### config.mk
export PLATFORM = asap7
export DESIGN_NAME = bus_rr_sched
export DESIGN_NICKNAME = d
export VERILOG_FILES = /design/src/rtl/bus_sched_pkg.sv /design/src/rtl/rr_pick.sv /design/src/rtl/bus_rr_sched.sv
export SDC_FILE = /design/constraint.sdc
export NUM_CORES = 1
export LEC_CHECK = 0
export BUFFER_PORTS_ARGS = -buffer_cell BUFx4_ASAP7_75t_R
export CORE_MARGIN = 0.5
export CORE_UTILIZATION = 54
export CORNER = BC
export CTS_BUF_LIST = BUFx2_ASAP7_75t_R BUFx4_ASAP7_75t_R BUFx8_ASAP7_75t_R
export DETAILED_ROUTE_END_ITERATION = 8
export GPL_TIMING_DRIVEN = 0
export HOLD_SLACK_MARGIN = 3.0
export PLACE_DENSITY = 0.84
export SYNTH_ARGS = -nofsm -noshare
export SYNTH_HDL_FRONTEND = slang
export SYNTH_HIERARCHICAL = 1
export SYNTH_MINIMUM_KEEP_SIZE = 0
export SYNTH_SLANG_ARGS = --single-unit
### constraint.sdc
# times in ps, capacitances in fF
create_clock -name clk -period 390 [get_ports clk]
set_input_delay 58.5 -clock clk [delete_from_list [all_inputs] [get_ports clk]]
set_output_delay 58.5 -clock clk [all_outputs]
set_load 2 [all_outputs]
### src/rtl/bus_sched_pkg.sv
// Shared types and helpers for the round-robin packet bus scheduler.
// Optional wait-timeout logic in bus_rr_sched is enabled by BUS_RR_SCHED_TIMEOUT_EN.
package bus_sched_pkg;

  typedef enum logic [1:0] {
    IDLE,
    POP,
    DISPATCH
  } state_t;

  localparam int ID_W      = 8;
  localparam int PKT_MAX_W = 64;
  localparam logic [ID_W-1:0] BROADCAST_ID = 8'hFF;

  // Destination ID lives in the top ID_W bits of an sz-bit packet.
  function automatic logic [ID_W-1:0] dest_of(input logic [PKT_MAX_W-1:0] pkt,
                                              input int                   sz);
    return ID_W'(pkt >> (sz - ID_W));
  endfunction

endpackage

### src/rtl/rr_pick.sv
// Combinational rotating-priority picker: first set request strictly after ptr,
// wrapping at N-1.
module rr_pick #(
  parameter int N  = 4,
  parameter int IW = $clog2(N)
) (
  input  logic [N-1:0]  req,
  input  logic [IW-1:0] ptr,
  output logic [N-1:0]  gnt,
  output logic [IW-1:0] idx,
  output logic          vld
);

  logic [IW-1:0] j;

  always_comb begin
    gnt = '0;
    idx = '0;
    vld = 1'b0;
    j   = ptr;
    for (int i = 0; i < N; i++) begin
      j = (j == IW'(N - 1)) ? '0 : j + 1'b1;
      if (!vld && req[j]) begin
        vld = 1'b1;
        idx = j;
      end
    end
    if (vld) gnt[idx] = 1'b1;
  end

endmodule

### src/rtl/bus_rr_sched.sv
// Round-robin scheduler moving packets from driver FIFOs to destination FIFOs.
// Define BUS_RR_SCHED_TIMEOUT_EN to drop packets blocked for TIMEOUT cycles.
module bus_rr_sched
  import bus_sched_pkg::*;
#(
  parameter int              DRVRS     = 4,
  parameter int              PCKG_SZ   = 32,
  parameter logic [ID_W-1:0] BROADCAST = BROADCAST_ID,
  parameter int              TIMEOUT   = 64
) (
  input  logic                            clk,
  input  logic                            reset,
  input  logic [DRVRS-1:0]                pndng,
  input  logic [DRVRS-1:0][PCKG_SZ-1:0]   D_pop,
  input  logic [DRVRS-1:0]                full,
  output logic [DRVRS-1:0]                pop,
  output logic [DRVRS-1:0]                push,
  output logic [PCKG_SZ-1:0]              D_push,
  output logic [$clog2(DRVRS)-1:0]        grant_id,
  output logic                            busy,
  output logic                            err_dest,
  output logic [15:0]                     pkt_cnt
);

  localparam int IW = $clog2(DRVRS);

  if (DRVRS < 2 || DRVRS > 16 || TIMEOUT < 1) begin : g_bad_cfg
    $error("bus_rr_sched: unsupported parameter set");
  end

  function automatic logic [15:0] sat_inc(input logic [15:0] v);
    return (v == 16'hFFFF) ? v : v + 16'd1;
  endfunction

  state_t               state_q;
  logic [DRVRS-1:0]     pop_q, push_q;
  logic [PCKG_SZ-1:0]   data_q, dpush_q;
  logic [IW-1:0]        grant_q, ptr_q;
  logic                 err_q, done_q;
  logic [15:0]          cnt_q;

  logic [DRVRS-1:0]     rr_gnt;
  logic [IW-1:0]        rr_idx;
  logic                 rr_vld;

  rr_pick #(.N(DRVRS), .IW(IW)) u_pick (
    .req (pndng),
    .ptr (ptr_q),
    .gnt (rr_gnt),
    .idx (rr_idx),
    .vld (rr_vld)
  );

  // Dispatch is first attempted on the POP cycle straight from the FIFO head,
  // so an unblocked packet pushes on the cycle right after its pop.
  logic [PCKG_SZ-1:0] cand;
  logic [ID_W-1:0]    dest;
  logic [DRVRS-1:0]   tgt, src_oh;
  logic               dest_bad, dest_ok, fire;

  always_comb begin
    cand     = (state_q == POP) ? D_pop[grant_q] : data_q;
    dest     = dest_of(PKT_MAX_W'(cand), PCKG_SZ);
    src_oh   = '0;
    src_oh[grant_q] = 1'b1;
    tgt      = '0;
    dest_bad = 1'b0;
    if (dest < ID_W'(DRVRS))  tgt[dest[IW-1:0]] = 1'b1;
    else if (dest == BROADCAST) tgt = ~src_oh;
    else                        dest_bad = 1'b1;
    dest_ok  = !dest_bad && ((tgt & full) == '0);
    fire     = (state_q == POP) || (state_q == DISPATCH && !done_q);
  end

`ifdef BUS_RR_SCHED_TIMEOUT_EN
  localparam int WAIT_W = $clog2(TIMEOUT + 1);
  logic [WAIT_W-1:0] wait_q;
`endif

  always_ff @(posedge clk) begin
    if (!reset) begin
      state_q <= IDLE;
      pop_q   <= '0;
      push_q  <= '0;
      dpush_q <= '0;
      data_q  <= '0;
      err_q   <= 1'b0;
      done_q  <= 1'b0;
      cnt_q   <= '0;
      grant_q <= '0;
      ptr_q   <= IW'(DRVRS - 1);
`ifdef BUS_RR_SCHED_TIMEOUT_EN
      wait_q  <= '0;
`endif
    end else begin
      pop_q  <= '0;
      push_q <= '0;
      err_q  <= 1'b0;
      case (state_q)
        IDLE: begin
          if (rr_vld) begin
            grant_q <= rr_idx;
            ptr_q   <= rr_idx;
            pop_q   <= rr_gnt;
            state_q <= POP;
          end
        end
        POP: begin
          data_q  <= D_pop[grant_q];
          state_q <= DISPATCH;
`ifdef BUS_RR_SCHED_TIMEOUT_EN
          wait_q  <= '0;
`endif
        end
        DISPATCH: begin
          if (done_q) begin
            done_q  <= 1'b0;
            state_q <= IDLE;
          end
        end
        default: state_q <= IDLE;
      endcase

      if (fire) begin
        if (dest_bad) begin
          err_q  <= 1'b1;
          done_q <= 1'b1;
        end else if (dest_ok) begin
          push_q  <= tgt;
          dpush_q <= cand;
          cnt_q   <= sat_inc(cnt_q);
          done_q  <= 1'b1;
        end
`ifdef BUS_RR_SCHED_TIMEOUT_EN
        else if (state_q == DISPATCH) begin
          if (wait_q == WAIT_W'(TIMEOUT - 1)) begin
            err_q  <= 1'b1;
            done_q <= 1'b1;
          end else begin
            wait_q <= wait_q + 1'b1;
          end
        end
`endif
      end
    end
  end

  assign pop      = pop_q;
  assign push     = push_q;
  assign D_push   = dpush_q;
  assign grant_id = grant_q;
  assign busy     = (state_q != IDLE);
  assign err_dest = err_q;
  assign pkt_cnt  = cnt_q;

endmodule

==> results of run 1 <==
==> area by class of cell <==
cell class / count / area [um2]
well taps: 88 / 2.57
inverters: 78 / 3.47
repair buffers: 195 / 19.9
clock inverters: 3 / 0.204
plain buffers: 68 / 5.48
clock buffers: 12 / 1.34
fillers: 761 / 39.9
flip-flops and latches: 96 / 28.0
multi-input cells: 408 / 42.9
==> cells in the mapped netlist (all sizes together) <==
master	n	share of area [%]
OA31	2	0.55
OA21	9	1.2
AO31	1	0.29
BUF	68	6.9
AND3	53	5.9
OAI21	5	0.73
DFFHQN	96	35
NOR2	15	1.6
AOI22	9	1.6
AND2	63	7.0
OR2	3	0.44
AOI221	1	0.26
NAND3	1	0.20
OA211	34	5.0
NOR3	1	0.20
AO22	8	1.3
AO21	84	9.2
AOI21	11	1.6
OR5	3	0.44
AO221	2	0.37
AND5	5	1.4
OR3	7	0.84
AOI211	3	0.66
XNOR2	1	0.20
INV	78	4.3
OR4	4	0.55
NAND2	51	5.8
AND4	4	0.55
AO32	4	0.58
AO222	24	5.3
==> cells by family (layout without fill, tap and decap cells) <==
| family | after synthesis | after routing | share of synthesized area (%) |
|---|---|---|---|
| AOI/OAI and AO/OA | 197 | 197 | 28.6 |
| and+or+nand+nor | 210 | 210 | 24.9 |
| xor gates and xnor gates | 1 | 1 | 0.201 |
| DFF | 96 | 96 | 35.1 |
| buffers and inverters | 146 | 356 | 11.2 |
==> where the power goes <==
part	internal, mW	switching, mW	total, mW
sequential	0.416	0.0150	0.431
combinational	0.225	0.200	0.426
clock	0.0850	0.121	0.206
total	0.727	0.337	1.06
==> state kept, by name (all words and copies together), names as in the netlist <==
register and cells:
D_push 32, data_q 32, done_q 1, err_dest 1, grant_id 2, pkt_cnt 16, pop 4, ptr_q 2
push 4, state_q 2
==> placed cells by master (no fill, tap or decap), drive strengths merged, types with 3 or more instances in the layout <==
cell	count
BUF	275
DFFHQN	96
AO21	84
INV	81
AND2	63
AND3	53
NAND2	51
OA211	34
AO222	24
NOR2	15
AOI21	11
AOI22	9
OA21	9
AO22	8
OR3	7
OAI21	5
AND5	5
AO32	4
OR4	4
AND4	4
AOI211	3
OR5	3
OR2	3
==> per-stage QoR <==
step	cell area, um2	utilization, %	setup WS, ps	hold slack, ps	std cells
2_1_floorplan	79.8	-	80.4	40.3	650
3_3_place_gp	102	71.2	59.0	42.8	933
3_5_place_dp	102	71.2	56.9	43.7	933
4_1_cts	104	72.3	59.3	37.1	948
5_1_grt	104	72.3	47.3	35.4	948
6_report	104	72.3	57.2	37.9	948
==> metal layers <==
layer	vias to the layer above	GRT usage (%)
M5	2	5.28
M6	0	0
M2	3576	31.6
M1	2660	-
M4	119	4.14
M3	543	27.4
M7	-	0
==> worst max-delay path, cell delays in order (launching register included) <==
cell and delay (ps):
DFFHQNx1_ASAP7_75t_R 48, INVx1_ASAP7_75t_R 16, NAND2x2_ASAP7_75t_R 17, BUFx3_ASAP7_75t_R 26, AOI21x1_ASAP7_75t_R 13, AOI22x1_ASAP7_75t_R 20
AND5x1_ASAP7_75t_R 40, AO21x2_ASAP7_75t_R 28, OA21x2_ASAP7_75t_R 20, AND5x2_ASAP7_75t_R 36, BUFx12f_ASAP7_75t_R 18, AND3x1_ASAP7_75t_R 19
OA21x2_ASAP7_75t_R 15
==> path summary, 6_finish.rpt <==
check / cells after the start / slack, ps / from / to
worst max-delay path: 12 / 57 / state_q[0] / pkt_cnt[11]
worst min register to register: 1 / 44 / pkt_cnt[13] / pkt_cnt[13]
worst min-delay path: 3 / 38 / pndng[3] / pop[3]
worst max register to register: 12 / 57 / state_q[0] / pkt_cnt[11]
==> reports/qor.tcl, run 1 <==
set qor(report.final.slew_viol_count) 0
set qor(dr_wl_m4_um) 209
set qor(gp_congestion) 0.608
set qor(result_of_the_run) {completed}
set qor(critical_path.endpoint_type) {flop}
set qor(tritoncts_clock_tree) {done}
set qor(m3_length_um) 940
set qor(synth.yosys.warnings) 33
set qor(worst_ep_arrival_time_ps) 375
set qor(die_h_um) 13.2
set qor(cts.htree.levels) 3
set qor(first_pass_iteration_count_of_the_detailed_router) 4
set qor(grt_start_max_net_pins) 15
set qor(cts-buffers-inserted) 9
set qor(design.die.area_um2) 173
set qor(maxClockFrequency_mhz) 3000
set qor(dp.final_hpwl_mm) 1.58
set qor(global_route_congestion_overflow_total) 0
set qor(routed_wirelength_mm) 1.98
set qor(fin_worst_skew_ps) 3.70
set qor(bufs_on_longest_clock_path) 2
set qor(port-buffer-count) 195
set qor(post_route_total_power_mw) 1.06
set qor(synthesis.area_per_instance_um2) 0.123
set qor(drt_first_iter_violations) 150
set qor(post-route-drc-count) 0
set qor(post_route_cells_drive_above_1_share_pct) 50.8
set qor(required_ps) 432
set qor(worst_skew_pair.late_latency_ps) 50
set qor(vias) 6900
set qor(wl_m2_um) 732
set qor(synth.lib_cells_used.distinct) 44
set qor(cts_root_buf) {BUFx4_ASAP7_75t_R}
set qor(grt_pass1_vias) 6674
set qor(drt-vias-per-instance) 7.28
set qor(crit_type) {reg2reg}
set qor(fp.coreArea_um2) 144
set qor(grt_setup_unrepaired) {no}
set qor(antenna_violating_nets_post_route) 0
set qor(synth_seq_cells) 96
set qor(slew_headroom_pct) 81.6
set qor(postCtsResizedCells) 0
set qor(placement_rows) 44
set qor(period_share_pct) 85.3
set qor(worst-path-max-fanout) 10
set qor(power.ir.vdd_worst_v) 0.00292
set qor(num_antenna_cells) 0
set qor(die-width_um) 13.2
set qor(io_pins) 198
set qor(totalNegativeSetupSlack_ps) 0
set qor(route.top_layer_used) {M6}
set qor(initial_core_util_pct) 55.6
set qor(report.final.hold_viol_count) 0
set qor(synth_net_count) 788
set qor(worstSetupStartpointType) {flop}
set qor(power_density_over_the_cells_nw_per_um2) 10200
set qor(hold_path_class) {in2reg}
set qor(synth-seq-area-share_pct) 35.1
set qor(global_route.usage.total_pct) 14.0
set qor(grt_first_pass_wirelength_mm) 3.16
set qor(finalCriticalPeriod_ps) 333
set qor(postCtsSetupRepairBufs) 0
set qor(transition_time_at_the_pin_with_the_least_slew_margin_ps) 59.0
set qor(holdBufCountCts) 0
set qor(clkSlewWorstSetupHoldPaths_ps) 20
set qor(synthesis.area_um2) 79.8
set qor(synthCells) 650
set qor(routed_wire_length_per_instance_um) 2.09
set qor(syn2layout_area_growth_pct) 30.1
set qor(timing.final.setup_violations) 0
set qor(layout.nets) 994
set qor(cap_viol_max_count) 0
set qor(p_leak_nw) 69.4
set qor(clkSinkCount) 96
Note: power is estimated with default switching activity, not from simulation.
==> run 2, diff against run 1 <==
SYNTH_HIERARCHICAL = default   (was 1)
SYNTH_MINIMUM_KEEP_SIZE = default   (was 0)
==> reports/qor.tcl, run 2 <==
set qor(result_of_the_run) {completed}
set qor(min-delay-start) {pndng[2]}
set qor(post_route_total_power_mw) 1.02
set qor(die-width_um) 13.1
set qor(grt_setup_unrepaired) {no}
set qor(grt_start_max_net_pins) 16
set qor(period_share_pct) 94.5
set qor(clkSinkCount) 96
set qor(layout.cells.most_common_list) {BUFx4_ASAP7_75t_R, DFFHQNx1_ASAP7_75t_R, AND2x2_ASAP7_75t_R}
set qor(bufs_on_longest_clock_path) 2
set qor(drt-vias-per-instance) 7.01
set qor(postCtsResizedCells) 0
set qor(power.ir.vdd_worst_v) 0.00306
set qor(rr_startpoint) {grant_id[1]}
set qor(layout.nets) 985
set qor(synthCells) 639
set qor(synthesis.area_per_instance_um2) 0.123
set qor(fp.coreArea_um2) 142
set qor(synth.top_cells.by_area) {DFFHQNx1_ASAP7_75t_R, AND2x2_ASAP7_75t_R, AO21x1_ASAP7_75t_R}
set qor(io_pins) 198
set qor(multi_input_comb_area_um2) 42.2
set qor(timing.final.setup_violations) 0
set qor(worst_ep_arrival_time_ps) 410
set qor(synthesis.area_um2) 78.6
set qor(fin_worst_skew_ps) 3.27
set qor(cap_viol_max_count) 0
set qor(die_h_um) 13.1
set qor(global_route_congestion_overflow_total) 0
set qor(synth-main-ff-cell) {DFFHQNx1_ASAP7_75t_R}
set qor(synth-async-reset-ratio_pct) 0
set qor(p_leak_nw) 68.7
set qor(transition_time_at_the_pin_with_the_least_slew_margin_ps) 62.0
set qor(synth.yosys.warnings) 1
set qor(worst-path-max-fanout) 10
set qor(dp.final_hpwl_mm) 1.52
set qor(report.final.slew_viol_count) 0
set qor(required_ps) 432
set qor(synthDominantCellAreaShare_pct) 35.6
set qor(drt_first_iter_violations) 125
set qor(critical_path.endpoint_type) {flop}
set qor(synth_top_cell_by_area) {DFFHQNx1_ASAP7_75t_R}
set qor(cts-buffers-inserted) 9
set qor(grt_pass1_vias) 6360
set qor(holdBufCountCts) 0
set qor(post_route_cells_drive_above_1_share_pct) 52.1
set qor(routed_wire_length_per_instance_um) 1.97
set qor(first_pass_iteration_count_of_the_detailed_router) 4
set qor(finalCriticalPeriod_ps) 369
set qor(worst_skew_pair.late_latency_ps) 49
set qor(antenna_violating_nets_post_route) 0
set qor(worstSetupStartpointType) {flop}
set qor(ff_latch_area_um2) 28.0
set qor(crit_type) {reg2reg}
set qor(totalNegativeSetupSlack_ps) 0
set qor(yosysMostFrequentCell) {DFFHQNx1_ASAP7_75t_R}
set qor(clkSlewWorstSetupHoldPaths_ps) 22
set qor(design.die.area_um2) 171
set qor(cts.htree.levels) 3
set qor(ys_top_cells_by_count) {DFFHQNx1_ASAP7_75t_R, AND2x2_ASAP7_75t_R, AO21x1_ASAP7_75t_R, INVx1_ASAP7_75t_R, BUFx2_ASAP7_75t_R}
set qor(maxClockFrequency_mhz) 2710
set qor(initial_core_util_pct) 55.2
set qor(cts_root_buf) {BUFx4_ASAP7_75t_R}
set qor(routed_wirelength_mm) 1.85
set qor(placement_rows) 44
set qor(nFillCells) 755
set qor(gp_congestion) 0.572
set qor(post-route-drc-count) 0
set qor(synth_seq_cells) 96
set qor(port-buffer-count) 197
set qor(tritoncts_clock_tree) {done}
set qor(hold_path_class) {in2reg}
set qor(report.final.hold_viol_count) 0
set qor(power_density_over_the_cells_nw_per_um2) 9910
set qor(grt_first_pass_wirelength_mm) 2.93
set qor(vias) 6589
set qor(postCtsSetupRepairBufs) 0
set qor(synth_net_count) 777
set qor(worst_setup_path_startpoint) {grant_id[1]}
set qor(synth.lib_cells_used.distinct) 33
set qor(num_antenna_cells) 0
set qor(slew_headroom_pct) 80.6
set qor(synth-seq-area-share_pct) 35.6
set qor(layout.cells.most_common) {BUFx4_ASAP7_75t_R}
set qor(syn2layout_area_growth_pct) 30.9
set qor(global_route.usage.total_pct) 13.7
run 2: routing by layer:
layer	share of wire [%]	vias to the layer above	wire, um	GRT usage, %
M7	0	-	0	0
M6	0	0	0	0
M5	4.0	0	74	4.41
M4	12	103	223	4.61
M3	46	511	846	26.1
M2	38	3354	707	31.7
M1	-	2621	-	-
run 2: layout make-up:
| type | instances | area share [%] |
|---|---|---|
| clock buffer | 12 | 1.21 |
| timing repair buffer | 197 | 19.6 |
| sequential | 96 | 27.2 |
| inverter | 75 | 3.25 |
| clock inverter | 4 | 0.340 |
| multi-input combinational | 400 | 41.0 |
| buffer | 68 | 4.93 |
| tap | 88 | 2.50 |
run 2: worst paths after layout:
path                                    end  slack [ps]  depth (start not counted)
worst max-delay path            pkt_cnt[11]          21                         11
worst min-delay path               ptr_q[0]          40                          4
worst min register to register  pkt_cnt[15]          42                          1
worst max register to register  pkt_cnt[11]          21                         11
run 2: logic make-up after synthesis:
| logic type | Yosys count | share of synthesized area (%) |
|---|---|---|
| buf+inv | 143 | 10.7 |
| flops | 96 | 35.6 |
| simple gates | 212 | 24.4 |
| compound gates | 188 | 29.3 |
run 2: metrics by stage:
| stage | hold slack [ps] | setup slack (ps) | area [um2] | util (%) | instances |
|---|---|---|---|---|---|
| final | 40.0 | 21.3 | 103 | 72.2 | 940 |
| after detailed placement | 41.5 | 21.7 | 101 | 71.1 | 924 |
| after global routing | 37.5 | 9.21 | 103 | 72.2 | 940 |
| after floorplan | 38.0 | 60.6 | 78.6 | - | 639 |
| after global placement | 40.2 | 24.2 | 101 | 71.1 | 924 |
| after CTS | 38.5 | 23.3 | 103 | 72.2 | 940 |
run 2: power breakdown:
group | leakage (nW) | total, mW | switching, mW | internal (mW)
Sequential | 15.7 | 0.435 | 0.0168 | 0.419
Combinational | 51.9 | 0.376 | 0.173 | 0.203
Clock | 1.19 | 0.208 | 0.128 | 0.0798
run 2: critical path: stages (launching register included):
cell and delay [ps]:
DFFHQNx1_ASAP7_75t_R 54, BUFx3_ASAP7_75t_R 26, NOR2x1_ASAP7_75t_R 26, AO222x2_ASAP7_75t_R 39, OA21x2_ASAP7_75t_R 20, OR4x1_ASAP7_75t_R 31, NOR2x1_ASAP7_75t_R 23, AO32x1_ASAP7_75t_R 28
AOI221x1_ASAP7_75t_R 31, NAND2x1_ASAP7_75t_R 27, BUFx2_ASAP7_75t_R 28, OA211x2_ASAP7_75t_R 25
==> run 3, diff against run 2 <==
RECOVER_POWER = 100   (was default)
clock period = 420 ps   (was 390 ps; I/O delays follow)
==> reports/qor.tcl, run 3 (synthesized netlist as in run 2, its figures left out) <==
set qor(cts.htree.levels) 3
set qor(bufs_on_longest_clock_path) 2
set qor(routed_wire_length_per_instance_um) 1.97
set qor(grt_setup_unrepaired) {no}
set qor(vias) 6626
set qor(fin_hold_ws_ps) 41.7
set qor(clkSinkCount) 96
set qor(dp.final_hpwl_mm) 1.52
set qor(grt_first_pass_wirelength_mm) 2.93
set qor(grt_pass1_vias) 6360
set qor(power_density_over_the_cells_nw_per_um2) 9210
set qor(critical_path.endpoint_type) {flop}
set qor(timing.final.setup_violations) 0
set qor(required_ps) 456
set qor(placement_rows) 44
set qor(finalCriticalPeriod_ps) 383
set qor(postCtsSetupRepairBufs) 0
set qor(post_route_cells_drive_above_1_share_pct) 51.9
set qor(hold_path_end) {pkt_cnt[15]}
set qor(multi_input_comb_area_um2) 42.0
set qor(worstSetupStartpointType) {flop}
set qor(num_antenna_cells) 0
set qor(maxClockFrequency_mhz) 2610
set qor(final_area_um2) 103
set qor(p_clk_share_pct) 20.5
set qor(crit_type) {reg2reg}
set qor(transition_time_at_the_pin_with_the_least_slew_margin_ps) 60.2
set qor(power_report.internal_total_mw) 0.650
set qor(antenna_violating_nets_post_route) 0
set qor(worst-path-max-fanout) 10
set qor(layout.cells.most_common) {BUFx4_ASAP7_75t_R}
set qor(syn2layout_area_growth_pct) 30.6
set qor(worst_ep_arrival_time_ps) 420
set qor(nFillCells) 759
set qor(worst_skew_pair.late_latency_ps) 49
set qor(period_share_pct) 91.2
set qor(die-width_um) 13.1
set qor(grt_start_max_net_pins) 16
set qor(layout.nets) 985
set qor(design.die.area_um2) 171
set qor(cts-buffers-inserted) 9
set qor(hold_path_class) {reg2reg}
set qor(layout.core_utilization_pct) 72.0
set qor(ff2ff_setup_slack_ps) 37
set qor(slew_headroom_pct) 81.2
set qor(whs_path_depth) 1
set qor(ff_latch_area_um2) 28.0
set qor(first_pass_iteration_count_of_the_detailed_router) 4
set qor(fp.coreArea_um2) 142
set qor(routed_wirelength_mm) 1.85
set qor(tritoncts_clock_tree) {done}
set qor(global_route.usage.total_pct) 13.7
set qor(drt_first_iter_violations) 127
set qor(place_area_um2) 101
set qor(report.final.hold_viol_count) 0
set qor(rr_startpoint) {grant_id[1]}
set qor(share_comb_of_total_power_pct) 36.8
set qor(min-delay-start) {pkt_cnt[15]}
set qor(die_h_um) 13.1
set qor(drt-vias-per-instance) 7.05
set qor(port-buffer-count) 197
set qor(result_of_the_run) {completed}
set qor(clkSlewWorstSetupHoldPaths_ps) 22
set qor(p_seq_share_pct) 42.8
set qor(worst_r2r_endpoint) {pkt_cnt[12]}
set qor(cts_root_buf) {BUFx4_ASAP7_75t_R}
set qor(global_route_congestion_overflow_total) 0
set qor(io_pins) 198
set qor(setup_slack_ps) 36.9
set qor(fin_worst_skew_ps) 3.28
set qor(initial_core_util_pct) 55.2
set qor(power.ir.vdd_worst_v) 0.00286
set qor(report.final.slew_viol_count) 0
set qor(totalNegativeSetupSlack_ps) 0
set qor(holdBufCountCts) 0
set qor(dp_worst_setup_slack_ps) 51.7
set qor(postCtsResizedCells) 0
set qor(layout.cells.most_common_list) {BUFx4_ASAP7_75t_R, DFFHQNx1_ASAP7_75t_R, AND2x2_ASAP7_75t_R}
set qor(cap_viol_max_count) 0
set qor(post-route-drc-count) 0
set qor(gp_congestion) 0.572
set qor(power_switching_mw) 0.294
set qor(power_switching_share_pct) 31.2
set qor(p_leak_nw) 68.3
set qor(worst-r2r-cell-count) 11
==> run 3: worst max path at each step <==
stage / start / endpoint / cells past startpoint
after global placement: grant_id[1] / pkt_cnt[11] / 11
after CTS: grant_id[1] / pkt_cnt[11] / 11
after floorplan: grant_id[1] / pkt_cnt[11] / 11
after global routing: grant_id[1] / pkt_cnt[12] / 11
after detailed placement: grant_id[1] / pkt_cnt[11] / 11
final: grant_id[1] / pkt_cnt[12] / 11
==> run 3: power by group through the flow <==
stage	sequential (mW)	combinational [mW]	clock (mW)
finish	0.404	0.347	0.193
global route	0.405	0.361	0.205
CTS	0.404	0.348	0.194
detailed placement	0.418	0.347	0
global placement	0.418	0.342	0
floorplan	0.417	0.257	0
==> run 3: area by class of cell <==
cell class / instances / area share (%)
Sequential cell: 96 / 27.3
Buffer: 68 / 4.85
Inverter: 75 / 3.24
Timing Repair Buffer: 197 / 19.6
Clock buffer: 12 / 1.21
Multi-Input combinational cell: 400 / 41.0
Clock inverter: 4 / 0.341
Tap cell: 88 / 2.50
==> run 3: through the flow <==
stage               std cells  power, mW
floorplan                 639      0.673
global placement          924      0.760
detailed placement        924      0.765
CTS                       940      0.946
global route              940      0.970
finish                    940      0.945
==> run 3: worst max-delay path: stages (launching register included) <==
cell and delay, ps:
DFFHQNx1_ASAP7_75t_R 52, BUFx2_ASAP7_75t_R 29, NOR2x1_ASAP7_75t_R 28, AO222x2_ASAP7_75t_R 40
OA21x2_ASAP7_75t_R 20, OR4x1_ASAP7_75t_R 31, NOR2x1_ASAP7_75t_R 23, AO32x1_ASAP7_75t_R 28
AOI221x1_ASAP7_75t_R 31, BUFx2_ASAP7_75t_R 37, AND2x2_ASAP7_75t_R 33, AOI211x1_ASAP7_75t_R 13
==> run 3: per-layer routing <==
layer	wire length, um	GRT usage [%]
M7	0	0
M5	76	4.41
M4	224	4.61
M2	704	31.7
M3	850	26.1
M6	0	0
